===== src/rtl/rx_crc_flag.sv =====
// Receive-side CRC-32 / length checker on the 12-bit side bus. The bus passes
// through with one cycle of latency, and each frame's good/bad verdict is driven onto bit 11.
module rx_crc_flag #(
  parameter int MIN_LEN = 64,
  parameter int MAX_LEN = 1518,
  parameter int CW      = 16
) (
  input  logic          clk,
  input  logic          rst,
  input  logic [11:0]   in_c,
  output logic [11:0]   out_c,
  output logic          frame_done,
  output logic [CW-1:0] good_cnt,
  output logic [CW-1:0] bad_cnt
);

  localparam logic [31:0] CRC_INIT = 32'hFFFF_FFFF;
  localparam logic [31:0] RESIDUE  = 32'hDEBB_20E3;
  localparam logic [10:0] L_MIN    = 11'(MIN_LEN);
  localparam logic [10:0] L_MAX    = 11'(MAX_LEN);

  typedef enum logic [1:0] {SKIP, IDLE, FRAME} state_t;

  state_t          r_state;
  logic [31:0]     r_crc;
  logic [10:0]     r_len;
  logic [11:0]     r_out;
  logic            r_done;
  logic [CW-1:0]   r_good_cnt;
  logic [CW-1:0]   r_bad_cnt;

  logic            w_strb;
  logic [31:0]     w_crc_nxt;
  logic [10:0]     w_len_inc;
  logic            w_good;

  // Reflected CRC-32 (poly 0x04C11DB7), one byte per call, LSB first
  function automatic logic [31:0] f_crc_byte(input logic [31:0] c, input logic [7:0] d);
    logic [31:0] x;
    x = c ^ {24'h0, d};
    for (int i = 0; i < 8; i++)
      x = x[0] ? ((x >> 1) ^ 32'hEDB8_8320) : (x >> 1);
    return x;
  endfunction

  assign w_strb    = in_c[9];
  assign w_crc_nxt = f_crc_byte((r_state == IDLE) ? CRC_INIT : r_crc, in_c[7:0]);
  assign w_len_inc = (&r_len) ? r_len : r_len + 11'd1;
  assign w_good    = (r_crc == RESIDUE) && (r_len >= L_MIN) && (r_len <= L_MAX);

  always_ff @(posedge clk or posedge rst) begin
    if (rst) begin
      r_state    <= SKIP;
      r_crc      <= CRC_INIT;
      r_len      <= '0;
      r_out      <= '0;
      r_done     <= 1'b0;
      r_good_cnt <= '0;
      r_bad_cnt  <= '0;
    end else begin
      r_out[10:0] <= in_c[10:0];
      r_done      <= 1'b0;
      // Flag only survives in the gap; any strobe-high cycle clears it
      if (w_strb) r_out[11] <= 1'b0;
      case (r_state)
        SKIP: if (!w_strb) r_state <= IDLE;
        IDLE: if (w_strb) begin
          r_crc   <= w_crc_nxt;
          r_len   <= 11'd1;
          r_state <= FRAME;
        end
        FRAME: if (w_strb) begin
          r_crc <= w_crc_nxt;
          r_len <= w_len_inc;
        end else begin
          r_out[11] <= w_good;
          r_done    <= 1'b1;
          r_state   <= IDLE;
          if (w_good) begin
            if (!(&r_good_cnt)) r_good_cnt <= r_good_cnt + 1'b1;
          end else begin
            if (!(&r_bad_cnt)) r_bad_cnt <= r_bad_cnt + 1'b1;
          end
        end
        default: r_state <= SKIP;
      endcase
    end
  end

  assign out_c      = r_out;
  assign frame_done = r_done;
  assign good_cnt   = r_good_cnt;
  assign bad_cnt    = r_bad_cnt;

endmodule


===== config.mk =====
export PLATFORM = ihp-sg13g2
export DESIGN_NAME = rx_crc_flag
export DESIGN_NICKNAME = d
export VERILOG_FILES = /design/src/rtl/rx_crc_flag.sv
export SDC_FILE = /design/constraint.sdc
export NUM_CORES = 1
export LEC_CHECK = 0
export BUFFER_PORTS_ARGS = -buffer_cell sg13g2_buf_2
export CAP_MARGIN = 20
export CORE_MARGIN = 22
export CORE_UTILIZATION = 56
export CTS_CLUSTER_DIAMETER = 150
export CTS_CLUSTER_SIZE = 5
export DETAILED_ROUTE_END_ITERATION = 10
export PLACE_DENSITY_LB_ADDON = 0.08
export SYNTH_ARGS = -nofsm -noshare
export SYNTH_HDL_FRONTEND = slang
export SYNTH_SLANG_ARGS = --single-unit

===== constraint.sdc =====
create_clock -name clk -period 3.65 [get_ports clk]
set_clock_uncertainty 0.1 [all_clocks]
set_input_delay 0.1825 -clock clk [delete_from_list [all_inputs] [get_ports clk]]
set_output_delay 0.1825 -clock clk [all_outputs]
set_load 0.02 [all_outputs]

==> impl_metrics.toml, run 1 <==
[yosys]
syn-num-nets = 619
ys_seq_elements = 90
synth_top_flop_cell = "dfrbpq_1"
syn-mean-instance-area_sq_um = 16.1
synthCells = 605
synth_cell_type_count = 32
ys_warn_count = 1
syn_area_sq_um = 9740
ys_seq_area_share_pct = 45.3

[floorplanning]
io_pins = 59
start_util_pct = 57.6
core-area_sq_um = 16900
die_h_um = 176
die-area_sq_um = 30900
tap_cells = 0
rows = 34
die_x_um = 176

[global_routing]
overflow = 0
antenna_found_initial = 0
grtUsageTotal_pct = 8.13
grt_pass1_vias = 4443
grt_pass1_wl_um = 29000
grt_start_max_net_pins = 17

[setup_path]
r2r_cells = 8
critPathLaunchType = "flop"
r2r_end = "r_crc[20]"
rrSetupSlack_ps = 1720
required_ps = 3770
endpoint = "r_crc[20]"
r2r_start = "r_state[0]"
end_kind = "flop"
crit_type = "reg -> reg"
critical_path.startpoint = "r_state[0]"
crit_arrival_ps = 2040
worst-path-max-fanout = 7

[hold_path]
min_path_type = "in -> async"

[layout]
area_growth_pct = 10.9
layout_common_cells = "dfrbpq_1, nand2_1, xnor2_1"
layout_commonest_cell = "dfrbpq_1"
nets = 713
fin_area_sq_um = 10800
diodes = 0
drive_above_1_share_pct = 10.8

[placed_design]
portBuffers = 57
place_congestion = 0.528
dp_hpwl_um = 14300
dpl_cell_area_sq_um = 10200

[sta]
drv_fanout = 1
max_clock_freq_ghz = 0.519
setup_viol = 0
final_max_slew_viol_count = 0
period_needed_ps = 1930
slew_headroom_pct = 84.9
tightest_slew_ps = 378
hold_violations = 0
timing.final.crit_share_pct = 52.8
tns_ps = 0
rsz0062_at_grt = "false"

[power]
power_density_nw_per_um2 = 315
peakVddDrop_mv = 3.32
p_leak_nw = 438

[clocking]
cts_buffer_depth = 2
cts_root_buffer = "buf_4"
cts_buffers = 17
clk_latency_ps = 340
cts_tree = "done"
htreeDepth = 4
path_clk_slew_ps = 40
cts_resized = 0
cts_sinks = 90

[routing]
via_per_inst = 6.35
vias = 4463
drt_iter0_drc = 222
postRouteAntennaNets = 0
drt_first_pass_iters = 5
wl_per_cell_um = 26.0
route.detailed.drc = 0
wl_um = 18300

[outcome]
violations = "max-fanout violations"
outcome = "complete, but fails checks"

[job]
cap_violations = 0
## sequential cells by signal, summed over array words and instances (netlist names)
| signal | count |
|---|---|
| bad_cnt | 16 |
| frame_done | 1 |
| good_cnt | 16 |
| out_c | 12 |
| r_crc | 32 |
| r_len | 11 |
| r_state | 2 |
## timing repair
item                                   4_1_cts  5_1_grt
hold buffers                                11        0
setup buffers                                0        0
endpoints found under the hold margin       13        0
## how the worst min path moves through the flow
| stage | startpoint | end | slack [ps] | depth (start not counted) |
|---|---|---|---|---|
| floorplan | in_c[0] | out_c[0] | 110 | 0 |
| global placement | in_c[8] | out_c[8] | 170 | 1 |
| detailed placement | in_c[8] | out_c[8] | 170 | 1 |
| CTS | rst | bad_cnt[14] | 80 | 2 |
| global route | rst | bad_cnt[14] | 90 | 2 |
| finish | rst | bad_cnt[14] | 90 | 2 |
## stage by stage
stage	power (mW)	hold WS (ps)	cells	setup WS (ps)	util, %
2_1_floorplan	2.59	115	605	1600	-
3_3_place_gp	2.78	174	669	1800	60.3
3_5_place_dp	2.81	174	669	1770	60.3
4_1_cts	3.41	82.5	703	1760	63.9
5_1_grt	3.59	86.9	703	1570	63.9
6_report	3.40	86.5	703	1720	63.9
## cell families after synthesis
| family | synth area share [%] |
|---|---|
| mux | 1.30 |
| flops | 45.3 |
| compound gates | 7.60 |
| buf+inv | 4.84 |
| simple gates | 24.2 |
| xor+xnor | 16.8 |
## cells in the mapped netlist (2+ instances only)
library cell,instances,area [sq um]
a21o_1,5,63.5
a21oi_1,14,127
a22oi_1,5,54.2
and2_1,10,90.7
and3_1,5,63.5
and4_1,7,102
buf_1,16,116
buf_2,15,136
buf_4,4,58.1
dfrbpq_1,90,4410
inv_1,17,92.5
mux2_1,7,127
nand2_1,88,639
nand2b_1,4,36.3
nand3_1,37,336
nand3b_1,2,25.4
nand4_1,35,381
nor2_1,32,232
nor2b_1,15,136
nor3_1,11,99.8
nor4_1,7,76.2
o21ai_1,53,481
or3_1,4,50.8
or4_1,3,43.5
xnor2_1,65,943
xor2_1,48,697
## final cells by class
class,instances,area (sq um)
clock buffer,17,392
sequential,90,4410
multi-input combinational,461,4860
fill,861,6100
inverter,17,92.5
timing repair buffer,112,1020
clock inverter,6,32.7
## power breakdown
| part | internal [mW] | total [mW] | switching [mW] |
|---|---|---|---|
| logic | 0.461 | 1.05 | 0.594 |
| registers | 1.60 | 1.76 | 0.157 |
| clock network | 0.335 | 0.589 | 0.253 |
## routing by layer
layer	vias to the layer above	track usage, %	routed length, um
Metal1	2312	-	-
Metal3	89	13.1	8280
Metal2	2062	20.2	9580
Metal4	0	0	395
Metal5	-	0	0
## worst max-delay path, cell delays in order (launching register included)
cell	delay, ps
dfrbpq_1	220
nor2b_2	150
buf_1	130
buf_1	160
o21ai_1	240
nand4_1	310
a22oi_1	280
or3_1	150
nand3_1	70
(Power assumes the default switching activity.)
==> run 2: changes to the inputs <==
Settings changed: CORE_UTILIZATION 56 to 54.
Clock period 3.65 ns to 1.6 ns, I/O delays scaled along.
==> run 2 against run 1 <==
  * The run still ends with max-fanout violations unresolved
  * Sequential share of layout area decreased by 1.8 points
  * Final area increased by 4.8%
  * Clock-buffer cell count unchanged
  * Final cell count increased by 7.0%
  * Critical path depth decreased by 1
  * Clock power increased by 130%
  * Die area increased by 2.8%
  * Worst setup slack got worse by 1700 ps
  * Maximum frequency increased by 24%
  * Sequential power increased by 130%
  * Largest cell class unchanged
  * Highest routed layer unchanged
==> impl_metrics.toml, run 2 (synthesized netlist as in run 1, its figures left out) <==
[outcome]
outcome = "complete, but fails checks"
violations = "max-fanout violations"

[routing]
via_per_inst = 6.33
postRouteAntennaNets = 0
wl_um = 19600
route.detailed.drc = 0
drt_first_pass_iters = 4
wl_per_cell_um = 26.1
wl_metal3_um = 8460
wl_metal4_um = 694
vias = 4757
drt_iter0_drc = 201
wl_metal2_um = 10500

[setup_path]
crit_slowest_cell = "or4_1"
end_kind = "flop"
crit_family = "simple AND/OR/NAND/NOR gates"
crit_type = "reg -> reg"
cp.buffers_inverters = 1
slowest_delay_ps = 240
crit_arrival_ps = 1670
worst-path-max-fanout = 3
critPathLaunchType = "flop"
required_ps = 1720
crit_chain = "nor2b_1 -> nand4_1 -> buf_2 -> or4_1 -> nor4_2 -> and4_1 -> mux2_1"
rrSetupSlack_ps = 40

[sta]
layout_setup_ws_ps = 44.7
max_clock_freq_ghz = 0.643
final_max_slew_viol_count = 0
period_needed_ps = 1560
setup_viol = 0
slew_headroom_pct = 88.6
hold_violations = 0
drv_fanout = 1
timing.final.crit_share_pct = 97.2
tightest_slew_ps = 285

[layout]
nets = 762
layout_commonest_cell = "nand2_1"
top_register = "r_crc"
area_growth_pct = 16.2
layout_common_cells = "nand2_1, dfrbpq_1, buf_2"
largest_register_ffs = 32
fin_area_sq_um = 11300
diodes = 0
nFillCells = 906
drive_above_1_share_pct = 15.0

[clocking]
htreeDepth = 4
cts_tree = "done"
path_clk_slew_ps = 40
cts_root_buffer = "buf_4"
cts_sinks = 90
clk_latency_ps = 340
cts_buffers = 17
cts_buffer_depth = 2

[power]
p_sw_mw = 2.43
power_density_nw_per_um2 = 712
finalPower_mw = 8.06
peakVddDrop_mv = 7.81
combPwrFrac_pct = 33.3
p_leak_nw = 463
p_seq_share_pct = 49.9
sw_frac_of_total_pct = 30.2
p_int_mw = 5.63
p_clk_share_pct = 16.9

[placed_design]
place_congestion = 0.510
dpl_cell_area_sq_um = 10500
dp_hpwl_um = 15400
portBuffers = 57
pre_cts_slack_ps = 8.21

[floorplanning]
core-area_sq_um = 17700
tap_cells = 0
die-area_sq_um = 31800
rows = 35
start_util_pct = 55.0
die_x_um = 178
io_pins = 59
die_h_um = 178

[job]
cap_violations = 0

[global_routing]
grt_pass1_wl_um = 30500
grtUsageTotal_pct = 8.44
overflow = 0
grt_pass1_vias = 4602
grt_start_max_net_pins = 17
antenna_found_initial = 0

[hold_path]
min_path_type = "in -> reg"
[run 2: cell types whose count changed in the layout (fill, tap and decap cells not counted), sizes merged]
cell / change
buf: +48
dlygate4sd3: +1
[run 2: per-layer routing]
metal / vias to the layer above / global-route usage, % / share of wire (%)
Metal3: 127 / 12.8 / 43
Metal5: - / 0 / 0
Metal4: 0 / 0 / 3.5
Metal2: 2215 / 22.0 / 53
Metal1: 2415 / - / -
[run 2: what timing repair did]
| action | 4_1_cts | 5_1_grt |
|---|---|---|
| setup buffers | 1 | 8 |
| pin swaps | 0 | 7 |
| endpoints found under the setup margin | 1 | 35 |
| hold buffers | 12 | 0 |
| endpoints found under the hold margin | 19 | 0 |
| resized for setup | 0 | 19 |
[run 2: path summary, 6_finish.rpt]
path | from | to | depth (start not counted)
worst max register to register | r_crc[18] | good_cnt[14] | 7
max in group asynchronous | rst | r_crc[17] | 5
worst max-delay path | r_crc[18] | good_cnt[14] | 7
worst min-delay path | in_c[8] | out_c[8] | 2
worst min register to register | bad_cnt[11] | bad_cnt[11] | 1
min in group asynchronous | rst | bad_cnt[11] | 3
[run 2: area by class of cell]
| type | count | area, sq um | share of cell area (%) |
|---|---|---|---|
| Timing Repair Buffer | 161 | 1480 | 13.1 |
| Sequential cell | 90 | 4420 | 39.0 |
| Inverter | 17 | 94.3 | 0.833 |
| Multi-Input combinational cell | 461 | 4900 | 43.3 |
| Clock buffer | 17 | 392 | 3.46 |
| Clock inverter | 6 | 32.7 | 0.288 |
[run 2: power by group through the flow]
stage / clock network [mW] / logic (mW) / registers [mW]
finish: 1.36 / 2.68 / 4.02
floorplan: 0 / 2.01 / 3.88
CTS: 1.39 / 2.65 / 4.00
global route: 1.46 / 2.95 / 4.07
global placement: 0 / 2.55 / 4.02
detailed placement: 0 / 2.61 / 4.03
[run 2: metrics by stage]
| step | utilization [%] | std cells | hold slack, ps | TNS [ps] |
|---|---|---|---|---|
| 2_1_floorplan | - | 605 | 12.2 | 0 |
| 3_3_place_gp | 59.5 | 708 | 71.3 | 0 |
| 3_5_place_dp | 59.5 | 708 | 71.3 | 0 |
| 4_1_cts | 63.1 | 744 | 88.2 | 0 |
| 5_1_grt | 63.9 | 752 | 87.1 | -348 |
| 6_report | 63.9 | 752 | 106 | 0 |
==> run 3: changes to the inputs <==
Settings changed: CORE_MARGIN 22 to 20, HOLD_SLACK_MARGIN from default to 0.15.
==> run 3 against run 2 <==
  * The run still ends with max-fanout violations unresolved
  * Clock-buffer cell count unchanged
  * Sequential power is 1% lower
  * Maximum frequency increased by 1.3%
  * Sequential cell count unchanged
  * Via count down 2.3%
  * Critical endpoint unchanged
==> impl_metrics.toml, run 3 (synthesized netlist as in run 1, its figures left out) <==
[outcome]
outcome = "complete, but fails checks"
violations = "max-fanout violations"

[sta]
layout_setup_ws_ps = 64.9
setup_viol = 0
final_max_slew_viol_count = 0
max_clock_freq_ghz = 0.651
period_needed_ps = 1540
tns_ps = 0
slew_headroom_pct = 89.2
hold_violations = 0
timing.final.crit_share_pct = 95.9
tightest_slew_ps = 271
holdWs_ps = 180
drv_fanout = 1
rsz0062_at_grt = "false"

[routing]
wl_metal2_um = 9790
drt_iter0_drc = 311
postRouteAntennaNets = 0
wl_um = 18700
wl_metal3_um = 8290
route.detailed.drc = 0
wl_per_cell_um = 24.6
via_per_inst = 6.12
wl_metal4_um = 592
vias = 4648
drt_first_pass_iters = 4

[global_routing]
antenna_found_initial = 0
grtUsageTotal_pct = 8.30
grt_start_max_net_pins = 17
overflow = 0
grt_pass1_vias = 4652
grt.busiest_layer = "Metal2"
use_metal4_pct = 0.133
metal3_usage_pct = 13.3
grt_pass1_wl_um = 29400
metal2_usage_pct = 20.6

[layout]
regArea_sq_um = 4420
multi_input_area_sq_um = 4900
largest_register_ffs = 32
layout_common_cells = "nand2_1, dfrbpq_1, buf_1"
diodes = 0
fin_area_sq_um = 11400
final_util_pct = 66.3
area_growth_pct = 17.2
nFillCells = 867
top_register = "r_crc"
nets = 769
drive_above_1_share_pct = 14.2
layout_commonest_cell = "nand2_1"

[clocking]
clk_latency_ps = 330
path_clk_slew_ps = 40
htreeDepth = 4
cts_tree = "done"
cts_root_buffer = "buf_4"
cts_buffer_depth = 2
cts_buffers = 17
cts_sinks = 90

[placed_design]
dpl_cell_area_sq_um = 10600
dp_hpwl_um = 14600
portBuffers = 57
place_congestion = 0.511
pre_cts_slack_ps = -41.9

[hold_path]
min-delay-start = "in_c[4]"
min_path_cells = 2
min_path_type = "in -> reg"
whs_endpoint = "out_c[4]"

[setup_path]
crit_arrival_ps = 1650
crit_slowest_cell = "or4_1"
slowest_delay_ps = 240
crit_type = "reg -> reg"
rrSetupSlack_ps = 60
crit_family = "simple AND/OR/NAND/NOR gates"
crit_chain = "nor2b_1 -> nand4_1 -> buf_2 -> or4_1 -> nor4_2 -> and4_1 -> mux2_1"
end_kind = "flop"
critPathLaunchType = "flop"
r2r_cells = 7
cp.buffers_inverters = 1
required_ps = 1720
r2r_start = "r_crc[14]"
r2r_end = "good_cnt[14]"
worst-path-max-fanout = 3

[job]
cap_violations = 0

[floorplanning]
die-area_sq_um = 30400
die_x_um = 174
start_util_pct = 56.6
tap_cells = 0
rows = 34
core-area_sq_um = 17200
die_h_um = 174
io_pins = 59

[power]
peakVddDrop_mv = 6.15
power_density_nw_per_um2 = 703
p_leak_nw = 428
-- run 3: metrics by stage --
stage / cells / power (mW)
floorplan: 605 / 5.89
global placement: 710 / 6.52
detailed placement: 710 / 6.59
CTS: 754 / 8.00
global route: 759 / 8.42
finish: 759 / 8.02
-- run 3: worst max path at each step --
stage                           from           end  slack (ps)  depth (start not counted)
final                      r_crc[14]  good_cnt[14]          60                          7
after global routing      r_state[0]     r_crc[18]           3                          8
after CTS                  r_crc[15]  good_cnt[14]          20                          6
after detailed placement  r_state[1]     r_crc[27]         -40                          8
after global placement    r_state[1]     r_crc[27]         -30                          8
after floorplan             r_crc[0]     out_c[11]         190                          8
-- run 3: layout make-up --
cell class	count	area share (%)
Timing Repair Buffer	168	13.9
Multi-Input combinational cell	461	42.9
Sequential cell	90	38.7
Clock inverter	6	0.286
Clock buffer	17	3.43
Inverter	17	0.827
-- run 3: where the power goes --
part	total [mW]	switching [mW]	internal (mW)
combinational	2.72	1.48	1.24
sequential	3.97	0.308	3.66
clock	1.34	0.575	0.765
total	8.02	2.36	5.66
-- run 3: per-layer routing --
layer   vias to the layer above  share of wire, %
Metal5                        -                 0
Metal4                        0               3.2
Metal3                       95                44
Metal2                     2124                52
Metal1                     2429                 -
-- run 3: repair_timing --
action                                 CTS  global route
setup endpoints to repair                4            30
gates resized for setup                  0            14
endpoints found under the hold margin   47             0
pin swaps                                1             5
setup buffers                            4             5
hold buffers                            17             0
